### src/rtl/instr_sequencer_pkg.sv
// rtl/instr_sequencer_pkg.sv - ALU op codes, opcode field patterns and Q-phase encoding
package instr_sequencer_pkg;

  localparam logic [3:0] ALU_ADD    = 4'd0;
  localparam logic [3:0] ALU_SUB    = 4'd1;
  localparam logic [3:0] ALU_AND    = 4'd2;
  localparam logic [3:0] ALU_OR     = 4'd3;
  localparam logic [3:0] ALU_XOR    = 4'd4;
  localparam logic [3:0] ALU_COM    = 4'd5;
  localparam logic [3:0] ALU_INC    = 4'd6;
  localparam logic [3:0] ALU_DEC    = 4'd7;
  localparam logic [3:0] ALU_RLF    = 4'd8;
  localparam logic [3:0] ALU_RRF    = 4'd9;
  localparam logic [3:0] ALU_SWAPF  = 4'd10;
  localparam logic [3:0] ALU_PASSLF = 4'd11;
  localparam logic [3:0] ALU_PASSW  = 4'd12;
  localparam logic [3:0] ALU_ZERO   = 4'd13;
  localparam logic [3:0] ALU_BC     = 4'd14;
  localparam logic [3:0] ALU_BS     = 4'd15;

  typedef enum logic [1:0] {
    Q1 = 2'd0,
    Q2 = 2'd1,
    Q3 = 2'd2,
    Q4 = 2'd3
  } q_phase_e;

  // ir[13:12] instruction groups
  localparam logic [1:0] GRP_BYTE = 2'b00;
  localparam logic [1:0] GRP_BIT  = 2'b01;
  localparam logic [1:0] GRP_CTRL = 2'b10;
  localparam logic [1:0] GRP_LIT  = 2'b11;

  // ir[11:8] byte-oriented opcodes
  localparam logic [3:0] BOP_MISC   = 4'd0;
  localparam logic [3:0] BOP_CLR    = 4'd1;
  localparam logic [3:0] BOP_SUBWF  = 4'd2;
  localparam logic [3:0] BOP_DECF   = 4'd3;
  localparam logic [3:0] BOP_IORWF  = 4'd4;
  localparam logic [3:0] BOP_ANDWF  = 4'd5;
  localparam logic [3:0] BOP_XORWF  = 4'd6;
  localparam logic [3:0] BOP_ADDWF  = 4'd7;
  localparam logic [3:0] BOP_MOVF   = 4'd8;
  localparam logic [3:0] BOP_COMF   = 4'd9;
  localparam logic [3:0] BOP_INCF   = 4'd10;
  localparam logic [3:0] BOP_DECFSZ = 4'd11;
  localparam logic [3:0] BOP_RRF    = 4'd12;
  localparam logic [3:0] BOP_RLF    = 4'd13;
  localparam logic [3:0] BOP_SWAPF  = 4'd14;
  localparam logic [3:0] BOP_INCFSZ = 4'd15;

  // ir[11:10] bit-oriented opcodes
  localparam logic [1:0] BIT_BCF   = 2'd0;
  localparam logic [1:0] BIT_BSF   = 2'd1;
  localparam logic [1:0] BIT_BTFSC = 2'd2;
  localparam logic [1:0] BIT_BTFSS = 2'd3;

  localparam logic [13:0] INSTR_NOP    = 14'h0000;
  localparam logic [13:0] INSTR_RETURN = 14'h0008;

endpackage

### src/rtl/instr_sequencer_decode.sv
// rtl/instr_sequencer_decode.sv - combinational decode of the 14-bit opcode into ALU and PC controls
module instr_decode
  import instr_sequencer_pkg::*;
(
  input  logic [13:0] i_ir,
  output logic [3:0]  o_alu_op,
  output logic        o_alu_d,
  output logic        o_d_wr,
  output logic        o_status_wr,
  output logic        o_lit_sel,
  output logic        o_stack_push,
  output logic        o_load_lit,
  output logic        o_load_stack,
  output logic        o_skip_bit,
  output logic        o_skip_zero
);

  always_comb begin
    o_alu_op     = ALU_ADD;
    o_alu_d      = 1'b0;
    o_d_wr       = 1'b0;
    o_status_wr  = 1'b0;
    o_lit_sel    = 1'b0;
    o_stack_push = 1'b0;
    o_load_lit   = 1'b0;
    o_load_stack = 1'b0;
    o_skip_bit   = 1'b0;
    o_skip_zero  = 1'b0;
    case (i_ir[13:12])
      GRP_BYTE: begin
        if (i_ir[11:8] == BOP_MISC) begin
          // d=1 is movwf; d=0 holds nop/return/retfie/sleep/clrwdt, only return acts
          if (i_ir[7]) begin
            o_alu_op = ALU_PASSW;
            o_alu_d  = 1'b1;
            o_d_wr   = 1'b1;
          end else if (i_ir == INSTR_RETURN) begin
            o_load_stack = 1'b1;
          end
        end else begin
          o_alu_d     = i_ir[7];
          o_d_wr      = 1'b1;
          o_status_wr = 1'b1;
          case (i_ir[11:8])
            BOP_CLR:   o_alu_op = ALU_ZERO;
            BOP_SUBWF: o_alu_op = ALU_SUB;
            BOP_DECF:  o_alu_op = ALU_DEC;
            BOP_IORWF: o_alu_op = ALU_OR;
            BOP_ANDWF: o_alu_op = ALU_AND;
            BOP_XORWF: o_alu_op = ALU_XOR;
            BOP_ADDWF: o_alu_op = ALU_ADD;
            BOP_MOVF:  o_alu_op = ALU_PASSLF;
            BOP_COMF:  o_alu_op = ALU_COM;
            BOP_INCF:  o_alu_op = ALU_INC;
            BOP_DECFSZ: begin
              o_alu_op    = ALU_DEC;
              o_status_wr = 1'b0;
              o_skip_zero = 1'b1;
            end
            BOP_RRF:   o_alu_op = ALU_RRF;
            BOP_RLF:   o_alu_op = ALU_RLF;
            BOP_SWAPF: begin
              o_alu_op    = ALU_SWAPF;
              o_status_wr = 1'b0;
            end
            BOP_INCFSZ: begin
              o_alu_op    = ALU_INC;
              o_status_wr = 1'b0;
              o_skip_zero = 1'b1;
            end
            default: o_alu_op = ALU_ADD;
          endcase
        end
      end
      GRP_BIT: begin
        o_alu_d = 1'b1;
        case (i_ir[11:10])
          BIT_BCF: begin
            o_alu_op = ALU_BC;
            o_d_wr   = 1'b1;
          end
          BIT_BSF: begin
            o_alu_op = ALU_BS;
            o_d_wr   = 1'b1;
          end
          BIT_BTFSC: begin
            o_alu_op   = ALU_BC;
            o_skip_bit = 1'b1;
          end
          default: begin
            o_alu_op   = ALU_BS;
            o_skip_bit = 1'b1;
          end
        endcase
      end
      GRP_CTRL: begin
        // ir[11]=1 goto, ir[11]=0 call
        o_load_lit   = 1'b1;
        o_stack_push = ~i_ir[11];
      end
      default: begin
        o_lit_sel   = 1'b1;
        o_d_wr      = 1'b1;
        o_status_wr = 1'b1;
        casez (i_ir[11:8])
          4'b00??: begin
            o_alu_op    = ALU_PASSLF;
            o_status_wr = 1'b0;
          end
          4'b01??: begin
            o_alu_op     = ALU_PASSLF;
            o_status_wr  = 1'b0;
            o_load_stack = 1'b1;
          end
          4'b1000: o_alu_op = ALU_OR;
          4'b1001: o_alu_op = ALU_AND;
          4'b1010: o_alu_op = ALU_XOR;
          4'b110?: o_alu_op = ALU_SUB;
          4'b111?: o_alu_op = ALU_ADD;
          default: begin
            o_lit_sel   = 1'b0;
            o_d_wr      = 1'b0;
            o_status_wr = 1'b0;
          end
        endcase
      end
    endcase
  end

endmodule

### src/rtl/instr_sequencer.sv
// rtl/instr_sequencer.sv - Q1..Q4 cycle sequencer, instruction register and flush control
module instr_sequencer
  import instr_sequencer_pkg::*;
#(
  parameter int PC_WIDTH = 11
) (
  input  logic                clk,
  input  logic                rst_n,
  input  logic [13:0]         instr,
  input  logic                alu_bit_test_res,
  input  logic                alu_zero_in,
  output logic [1:0]          q_phase,
  output logic [3:0]          alu_op,
  output logic                alu_d,
  output logic                alu_d_wr_en,
  output logic                alu_status_wr_en,
  output logic [2:0]          alu_b_in,
  output logic                lit_sel,
  output logic [7:0]          lit,
  output logic [6:0]          f_addr,
  output logic                ir_load,
  output logic                pc_inc,
  output logic                pc_load_lit,
  output logic                pc_load_stack,
  output logic                stack_push,
  output logic [PC_WIDTH-1:0] pc_target,
  output logic                flush
);

  q_phase_e    r_q;
  q_phase_e    w_q_next;
  logic [13:0] r_ir;
  logic [13:0] w_ir_next;
  logic        r_flush;
  logic        w_flush_next;
  logic        w_q4;
  logic        w_exec;

  logic        w_dec_d_wr;
  logic        w_dec_status_wr;
  logic        w_dec_push;
  logic        w_dec_load_lit;
  logic        w_dec_load_stack;
  logic        w_dec_skip_bit;
  logic        w_dec_skip_zero;

  instr_decode u_decode (
    .i_ir         (r_ir),
    .o_alu_op     (alu_op),
    .o_alu_d      (alu_d),
    .o_d_wr       (w_dec_d_wr),
    .o_status_wr  (w_dec_status_wr),
    .o_lit_sel    (lit_sel),
    .o_stack_push (w_dec_push),
    .o_load_lit   (w_dec_load_lit),
    .o_load_stack (w_dec_load_stack),
    .o_skip_bit   (w_dec_skip_bit),
    .o_skip_zero  (w_dec_skip_zero)
  );

  always_ff @(posedge clk) begin
    if (!rst_n) begin
      r_q     <= Q1;
      r_ir    <= INSTR_NOP;
      r_flush <= 1'b1;
    end else begin
      r_q     <= w_q_next;
      r_ir    <= w_ir_next;
      r_flush <= w_flush_next;
    end
  end

  // The flush decision is made only by an unflushed slot on its Q4->Q1 edge.
  always_comb begin
    w_q_next     = r_q;
    w_ir_next    = r_ir;
    w_flush_next = r_flush;
    case (r_q)
      Q1: w_q_next = Q2;
      Q2: w_q_next = Q3;
      Q3: w_q_next = Q4;
      default: begin
        w_q_next     = Q1;
        w_ir_next    = instr;
        w_flush_next = !r_flush &&
                       (w_dec_load_lit || w_dec_load_stack ||
                        (w_dec_skip_bit && alu_bit_test_res) ||
                        (w_dec_skip_zero && alu_zero_in));
      end
    endcase
  end

  always_comb begin
    w_q4             = (r_q == Q4);
    w_exec           = w_q4 && !r_flush;
    ir_load          = w_q4;
    pc_inc           = w_q4;
    alu_d_wr_en      = w_exec && w_dec_d_wr;
    alu_status_wr_en = w_exec && w_dec_status_wr;
    stack_push       = w_exec && w_dec_push;
    pc_load_lit      = w_exec && w_dec_load_lit;
    pc_load_stack    = w_exec && w_dec_load_stack;
  end

  assign q_phase   = r_q;
  assign flush     = r_flush;
  assign alu_b_in  = r_ir[9:7];
  assign lit       = r_ir[7:0];
  assign f_addr    = r_ir[6:0];
  assign pc_target = PC_WIDTH'(r_ir[10:0]);

endmodule

### config.mk
export PLATFORM = ihp-sg13g2
export DESIGN_NAME = instr_sequencer
export DESIGN_NICKNAME = d
export VERILOG_FILES = /design/src/rtl/instr_sequencer_pkg.sv /design/src/rtl/instr_sequencer_decode.sv /design/src/rtl/instr_sequencer.sv
export SDC_FILE = /design/constraint.sdc
export NUM_CORES = 1
export LEC_CHECK = 0
export BUFFER_PORTS_ARGS = -buffer_cell sg13g2_buf_2
export CORE_UTILIZATION = 50
export DETAILED_ROUTE_END_ITERATION = 8
export PLACE_DENSITY_LB_ADDON = 0.15
export SYNTH_ARGS = -nofsm -noshare
export SYNTH_HDL_FRONTEND = slang
export SYNTH_HIERARCHICAL = 1
export SYNTH_SLANG_ARGS = --single-unit
### constraint.sdc
create_clock -name clk -period 1.7 [get_ports clk]
set_clock_uncertainty 0.05 [all_clocks]
set_input_delay 0.34 -clock clk [delete_from_list [all_inputs] [get_ports clk]]
set_output_delay 0.34 -clock clk [all_outputs]
set_load 0.05 [all_outputs]
==> results.yml, run 1 <==
sta:
  drv_fanout: 0
  fmax_ghz: 0.628
  post-route-period-util_pct: 93.7
  finalSetupViolCount: 0
  final_max_slew_viol_count: 0
  min_period_ns: 1.59
  worstMarginPinSlew_ns: 0.175
  setup_ws_ns: 0.108
  hold_viol_final: 0
  setup_tns_ns: 0
  relSlewSlack_pct: 93.0
  rsz0062_at_grt: "no"
floorplanning:
  die_width_um: 103
  rows: 17
  tapCellCount: 0
  start_util_pct: 53.5
  die-area_um2: 10700
  die_h_um: 103
  ioPinCount: 63
  core-area_um2: 4380
setup_path:
  arrival_ns: 1.20
  crit_fanout: 7
  end_kind: "output pin"
  ff2ff_path_depth: 7
  critPathRequiredTime_ns: 1.31
  crit_type: "flop to output pin"
  start_kind: "flop"
  r2r_setup_slack_ns: 0.54
  regToRegStartpoint: "r_ir[8]$_SDFFE_PN0N_"
  cp-startpoint: "r_ir[8]$_SDFFE_PN0N_"
  endpoint: "alu_op[2]"
  reg2reg_to: "flush$_SDFFE_PN1N_"
yosys:
  avgSynthCellArea_um2: 13.1
  yosysWarnings: 4
  yosys.cell_count.top_type: "buf_1"
  synthTopCellsByArea: "dfrbpq_1 36%, buf_1 9.9%, a21oi_1 9.7%"
  synth_top_area_share_pct: 35.5
  synth_comb_area_leader: "simple AND/OR/NAND/NOR gates"
  synth-xor-area-share_pct: 1.24
  synthSimpleGateAreaFrac_pct: 24.8
  synth.area.mux_share_pct: 0
  ys.flop_type: "dfrbpq_1"
  yosysSeqAreaShare_pct: 35.5
  netlist_instances: 179
  synth.distinct_cells: 31
  yosys-top-cells-count: "32 x buf_1, 25 x a21oi_1, 17 x dfrbpq_1, 16 x nand2_1, 16 x nand3_1"
  ys_seq_elements: 17
  syn_area_um2: 2340
  yosysTopAreaCell: "dfrbpq_1"
  synth_compound_area_share_pct: 17.9
final_layout:
  n_antenna_cell: 0
  finalNetCount: 259
  stdcell_count: 242
  fin_util_pct: 63.9
  syn_to_final_growth_pct: 19.4
  fin_area_um2: 2800
  final_layout_size_suffix_gt1_share_pct: 31.0
global_route:
  busiest_layer: "Metal2"
  use_metal2_pct: 20.0
  grt_first_pass_wirelength_um: 8400
  grtUsagemetal4_pct: 0.319
  grt-ovfl-total: 0
  grt_max_degree: 9
  grt_usage_pct: 7.12
  grtUsagemetal3_pct: 9.63
  grt_pass1_vias: 1305
  antenna_found_initial: 0
clocking:
  htreeDepth: 2
  numCtsBuffers: 5
  cts_setup_buffers: 0
  cts.sinks: 17
  clk_pin_slew_ns: 0.06
  cts-root-buf: "buf_2"
  cts_max_path_buffers: 2
  clock_latency_ns: 0.19
  cts_resized: 0
  cts_tree: "built"
  ctsHoldBuffers: 0
route:
  ant_nets: 0
  drc_errors: 0
  wl_um: 5340
  dr_total_vias: 1332
  drtIter0Drc: 111
  firstDrtPassIters: 4
  wl_per_cell_um: 22.0
  vias_per_cell: 5.50
placed_design:
  port_buffers: 62
  place.gp.congestion: 0.539
  postPlaceCellArea_um2: 2740
  dp_slack_ns: 0.334
  placed_cells: 234
  dp_hpwl_um: 4480
power_and_ir_drop:
  p_int_uw: 679
  clkPwrFrac_pct: 17.0
  p_switching_uw: 240
  p_per_area_nw_per_um2: 328
  seqPwrFrac_pct: 61.8
  peakVddDrop_v: 0.00370
  swShare_pct: 26.1
  p_leak_uw: 0.108
  p_comb_share_pct: 21.2
status:
  outcome: "finished, final reports clean"
flow_run:
  cap_viol_max_count: 0
min_path:
  hold_class: "input port to flop"
-- state kept, by name (all words and copies together), names as in the netlist --
name and count:
r_ir 14, q_phase 2, flush 1
-- metal layers --
layer	vias to the layer above	routed length (um)	part of all wire, %
Metal4	0	157	2.9
Metal5	-	0	0
Metal3	32	2190	41
Metal1	693	-	-
Metal2	607	2990	56
-- final cells by class --
cell class / count / area [um^2]
tie cells: 17 / 123
inverters: 9 / 52.6
repair buffers: 81 / 700
multi-input cells: 110 / 1030
clock inverters: 3 / 16.3
clock buffers: 5 / 45.4
flip-flops and latches: 17 / 833
fillers: 262 / 1580
-- through the flow --
step	total power (uW)	hold slack, ns
global route	960	0.244
global placement	766	0.271
CTS	925	0.260
finish	919	0.268
floorplan	730	0.243
detailed placement	770	0.280
-- how the worst min path moves through the flow --
| stage | from | end | slack, ns | cells after the start |
|---|---|---|---|---|
| 3_3_place_gp | r_ir[1]$_SDFFE_PN0N_ | r_ir[1]$_SDFFE_PN0N_ | 0.27 | 2 |
| 4_1_cts | instr[13] | r_ir[13]$_SDFFE_PN0N_ | 0.26 | 3 |
| 3_5_place_dp | q_phase[0]$_SDFF_PN0_ | q_phase[0]$_SDFF_PN0_ | 0.28 | 1 |
| 5_1_grt | instr[0] | r_ir[0]$_SDFFE_PN0N_ | 0.24 | 3 |
| 6_report | instr[12] | r_ir[12]$_SDFFE_PN0N_ | 0.27 | 3 |
| 2_1_floorplan | r_ir[11]$_SDFFE_PN0N_ | r_ir[11]$_SDFFE_PN0N_ | 0.24 | 2 |
-- placed cells by master, fill, tap and decap left out, drive strengths merged --
master / count
a21o: 1
a21oi: 26
a221oi: 3
a22oi: 2
and2: 6
and3: 1
buf: 86
dfrbpq: 17
inv: 12
nand2: 17
nand2b: 3
nand3: 16
nand4: 1
nor2: 8
nor2b: 1
nor3: 6
nor4: 2
o21ai: 11
or2: 4
tiehi: 17
xnor2: 2
-- cell families after synthesis --
kind of cell,after synthesis
buf+inv,51
compound gates,43
other cells,1
simple gates,65
flops,17
xor+xnor,2
-- power by group through the flow --
stage,Sequential (uW),Clock (uW),Combinational (uW)
2_1_floorplan,581,0,149
3_3_place_gp,576,0,190
3_5_place_dp,576,0,194
4_1_cts,567,164,194
5_1_grt,568,182,209
6_report,568,157,195
-- critical path, stage by stage, from the launching register on --
cell and delay, ns:
dfrbpq_1 0.25, buf_1 0.18, nand2b_2 0.13, xnor2_1 0.10
a21oi_1 0.09, a22oi_1 0.10, buf_2 0.17
Note: power is estimated with default switching activity, not from simulation.
==> inputs of run 2 (changes only) <==
ABC_AREA = 1   (was unset)
==> run 2 against run 1 <==
- sequential cell count stayed put
- die area is 0.41% lower
- final cell count is 4.5% higher
- critical path type unchanged
- via count is 7.9% lower
- largest cell class unchanged
- utilization is 0.62 points higher
- synthesized cell count is 7.8% higher
- total power is 11% higher
- highest routed layer unchanged
- non-clock buffer count is 10 lower
- critical path depth is 1 higher
==> results.yml, run 2 <==
yosys:
  yosys-top-cells-count: "30 x buf_1, 27 x nand2_1, 25 x inv_1, 22 x a21oi_1, 18 x o21ai_1"
  yosysWarnings: 4
  synth_compound_area_share_pct: 17.2
  yosys.cell_count.top_type: "buf_1"
  yosysSeqAreaShare_pct: 35.7
  synth.area.mux_share_pct: 0
  ys.flop_type: "dfrbpq_1"
  yosysTopAreaCell: "dfrbpq_1"
  avgSynthCellArea_um2: 12.1
  synth_comb_area_leader: "simple AND/OR/NAND/NOR gates"
  synthSimpleGateAreaFrac_pct: 25.2
  synth-xor-area-share_pct: 0
  syn_area_um2: 2330
  ys_seq_elements: 17
  synth.distinct_cells: 25
  synthTopCellsByArea: "dfrbpq_1 36%, buf_1 9.3%, a21oi_1 8.6%"
  synth_top_area_share_pct: 35.7
  netlist_instances: 193
final_layout:
  layout_common_cells: "68 x buf_2, 28 x inv_1, 26 x nand2_1"
  layout_commonest_cell: "buf_2"
  stdcell_count: 253
  finalNetCount: 270
  final_layout_size_suffix_gt1_share_pct: 34.0
  syn_to_final_growth_pct: 20.5
  fin_util_pct: 64.5
  largest-register: "r_ir"
  largest_reg_flops: 14
  n_antenna_cell: 0
floorplanning:
  tapCellCount: 0
  rows: 17
  core-area_um2: 4350
  die_width_um: 103
  die-area_um2: 10700
  die_h_um: 103
  start_util_pct: 53.6
  ioPinCount: 63
placed_design:
  placed_cells: 244
  place.gp.congestion: 0.556
  port_buffers: 62
  dp_hpwl_um: 4080
sta:
  rsz0062_at_grt: "no"
  min_period_ns: 1.58
  relSlewSlack_pct: 90.6
  finalSetupViolCount: 0
  fmax_ghz: 0.635
  worstMarginPinSlew_ns: 0.235
  drv_fanout: 0
  setup_tns_ns: 0
  final_max_slew_viol_count: 0
  post-route-period-util_pct: 92.7
  hold_viol_final: 0
route:
  firstDrtPassIters: 4
  drtIter0Drc: 76
  vias_per_cell: 4.85
  wl_um: 4850
  wl_metal2_um: 2710
  dr_total_vias: 1227
  wl_per_cell_um: 19.2
  drc_errors: 0
  route.top_layer_used: "Metal4"
  ant_nets: 0
  dr_wl_metal3_um: 1960
  routed-wl-metal4_um: 179
setup_path:
  start_kind: "flop"
  crit_fanout: 6
  crit_type: "flop to output pin"
  critical-path-top-delay-family: "buffers and inverters"
  end_kind: "output pin"
  crit_buf_inv: 3
  arrival_ns: 1.19
  max_stage_delay_ns: 0.23
  path_cells: "buf_1, inv_2, nand3_1, o21ai_1, nand3b_1, nor2b_2, buf_2"
  critPathRequiredTime_ns: 1.31
  critical_path.slowest_cell: "dfrbpq_1"
power_and_ir_drop:
  p_per_area_nw_per_um2: 365
  p_switching_uw: 305
  p_int_uw: 719
  p_comb_share_pct: 27.6
  seqPwrFrac_pct: 57.2
  swShare_pct: 29.8
  p_leak_uw: 0.106
  clkPwrFrac_pct: 15.2
  peakVddDrop_v: 0.00281
clocking:
  cts_tree: "built"
  ctsHoldBuffers: 0
  cts.sinks: 17
  cts_max_path_buffers: 2
  clk_pin_slew_ns: 0.05
  cts-root-buf: "buf_2"
  htreeDepth: 2
  numCtsBuffers: 5
  clock_latency_ns: 0.19
global_route:
  antenna_found_initial: 0
  grt_first_pass_wirelength_um: 7540
  grt_max_degree: 9
  grt_usage_pct: 6.41
  grt-ovfl-total: 0
  grt_pass1_vias: 1237
status:
  outcome: "finished, final reports clean"
min_path:
  hold_class: "flop to flop"
flow_run:
  cap_viol_max_count: 0
==> run 2: per-layer routing <==
metal / vias to the layer above / track usage [%]
Metal5: - / 0
Metal4: 0 / 0.0919
Metal3: 32 / 9.41
Metal2: 493 / 17.2
Metal1: 702 / -
==> run 2: power by group through the flow <==
stage | registers (uW) | clock network [uW] | logic, uW
after global routing | 588 | 177 | 304
final | 585 | 156 | 283
after global placement | 593 | 0 | 283
after CTS | 585 | 158 | 284
after detailed placement | 594 | 0 | 284
after floorplan | 599 | 0 | 216
==> run 2: final timing paths <==
kind	endpoint	slack, ns	startpoint	cells after the start
setup / recovery	alu_d_wr_en	0.12	r_ir[10]$_SDFFE_PN0N_	7
hold / removal	q_phase[0]$_SDFF_PN0_	0.26	q_phase[0]$_SDFF_PN0_	1
setup reg to reg	flush$_SDFFE_PN1N_	0.64	r_ir[11]$_SDFFE_PN0N_	9
hold reg to reg	q_phase[0]$_SDFF_PN0_	0.26	q_phase[0]$_SDFF_PN0_	1
==> run 2: cell type report <==
class | instances | area, um^2
Fill cell | 270 | 1540
Multi-Input combinational cell | 111 | 991
Sequential cell | 17 | 833
Timing Repair Buffer | 71 | 630
Inverter | 29 | 169
Tie cell | 17 | 123
Clock buffer | 5 | 45.4
Clock inverter | 3 | 16.3
==> run 2: what timing repair did <==
item                       in CTS  in global routing
setup buffers                   0                  1
gates resized for setup         0                  2
setup endpoints to repair       0                  4
==> run 2: cells by family (layout without fill, tap and decap cells) <==
kind of cell    after synthesis  after routing
flops                        17             17
buf+inv                      64            108
other cells                   1             17
simple gates                 68             68
compound gates               43             43
==> run 2: metrics by stage <==
stage                     setup slack [ns]  power [uW]  hold WS (ns)  instance area, um^2
after floorplan                      0.371         815         0.238                 2450
after global placement               0.271         876         0.246                 2730
after detailed placement             0.284         878         0.248                 2730
after CTS                           0.0614        1030         0.265                 2790
after global routing               0.00330        1070         0.280                 2810
final                                0.125        1020         0.257                 2810
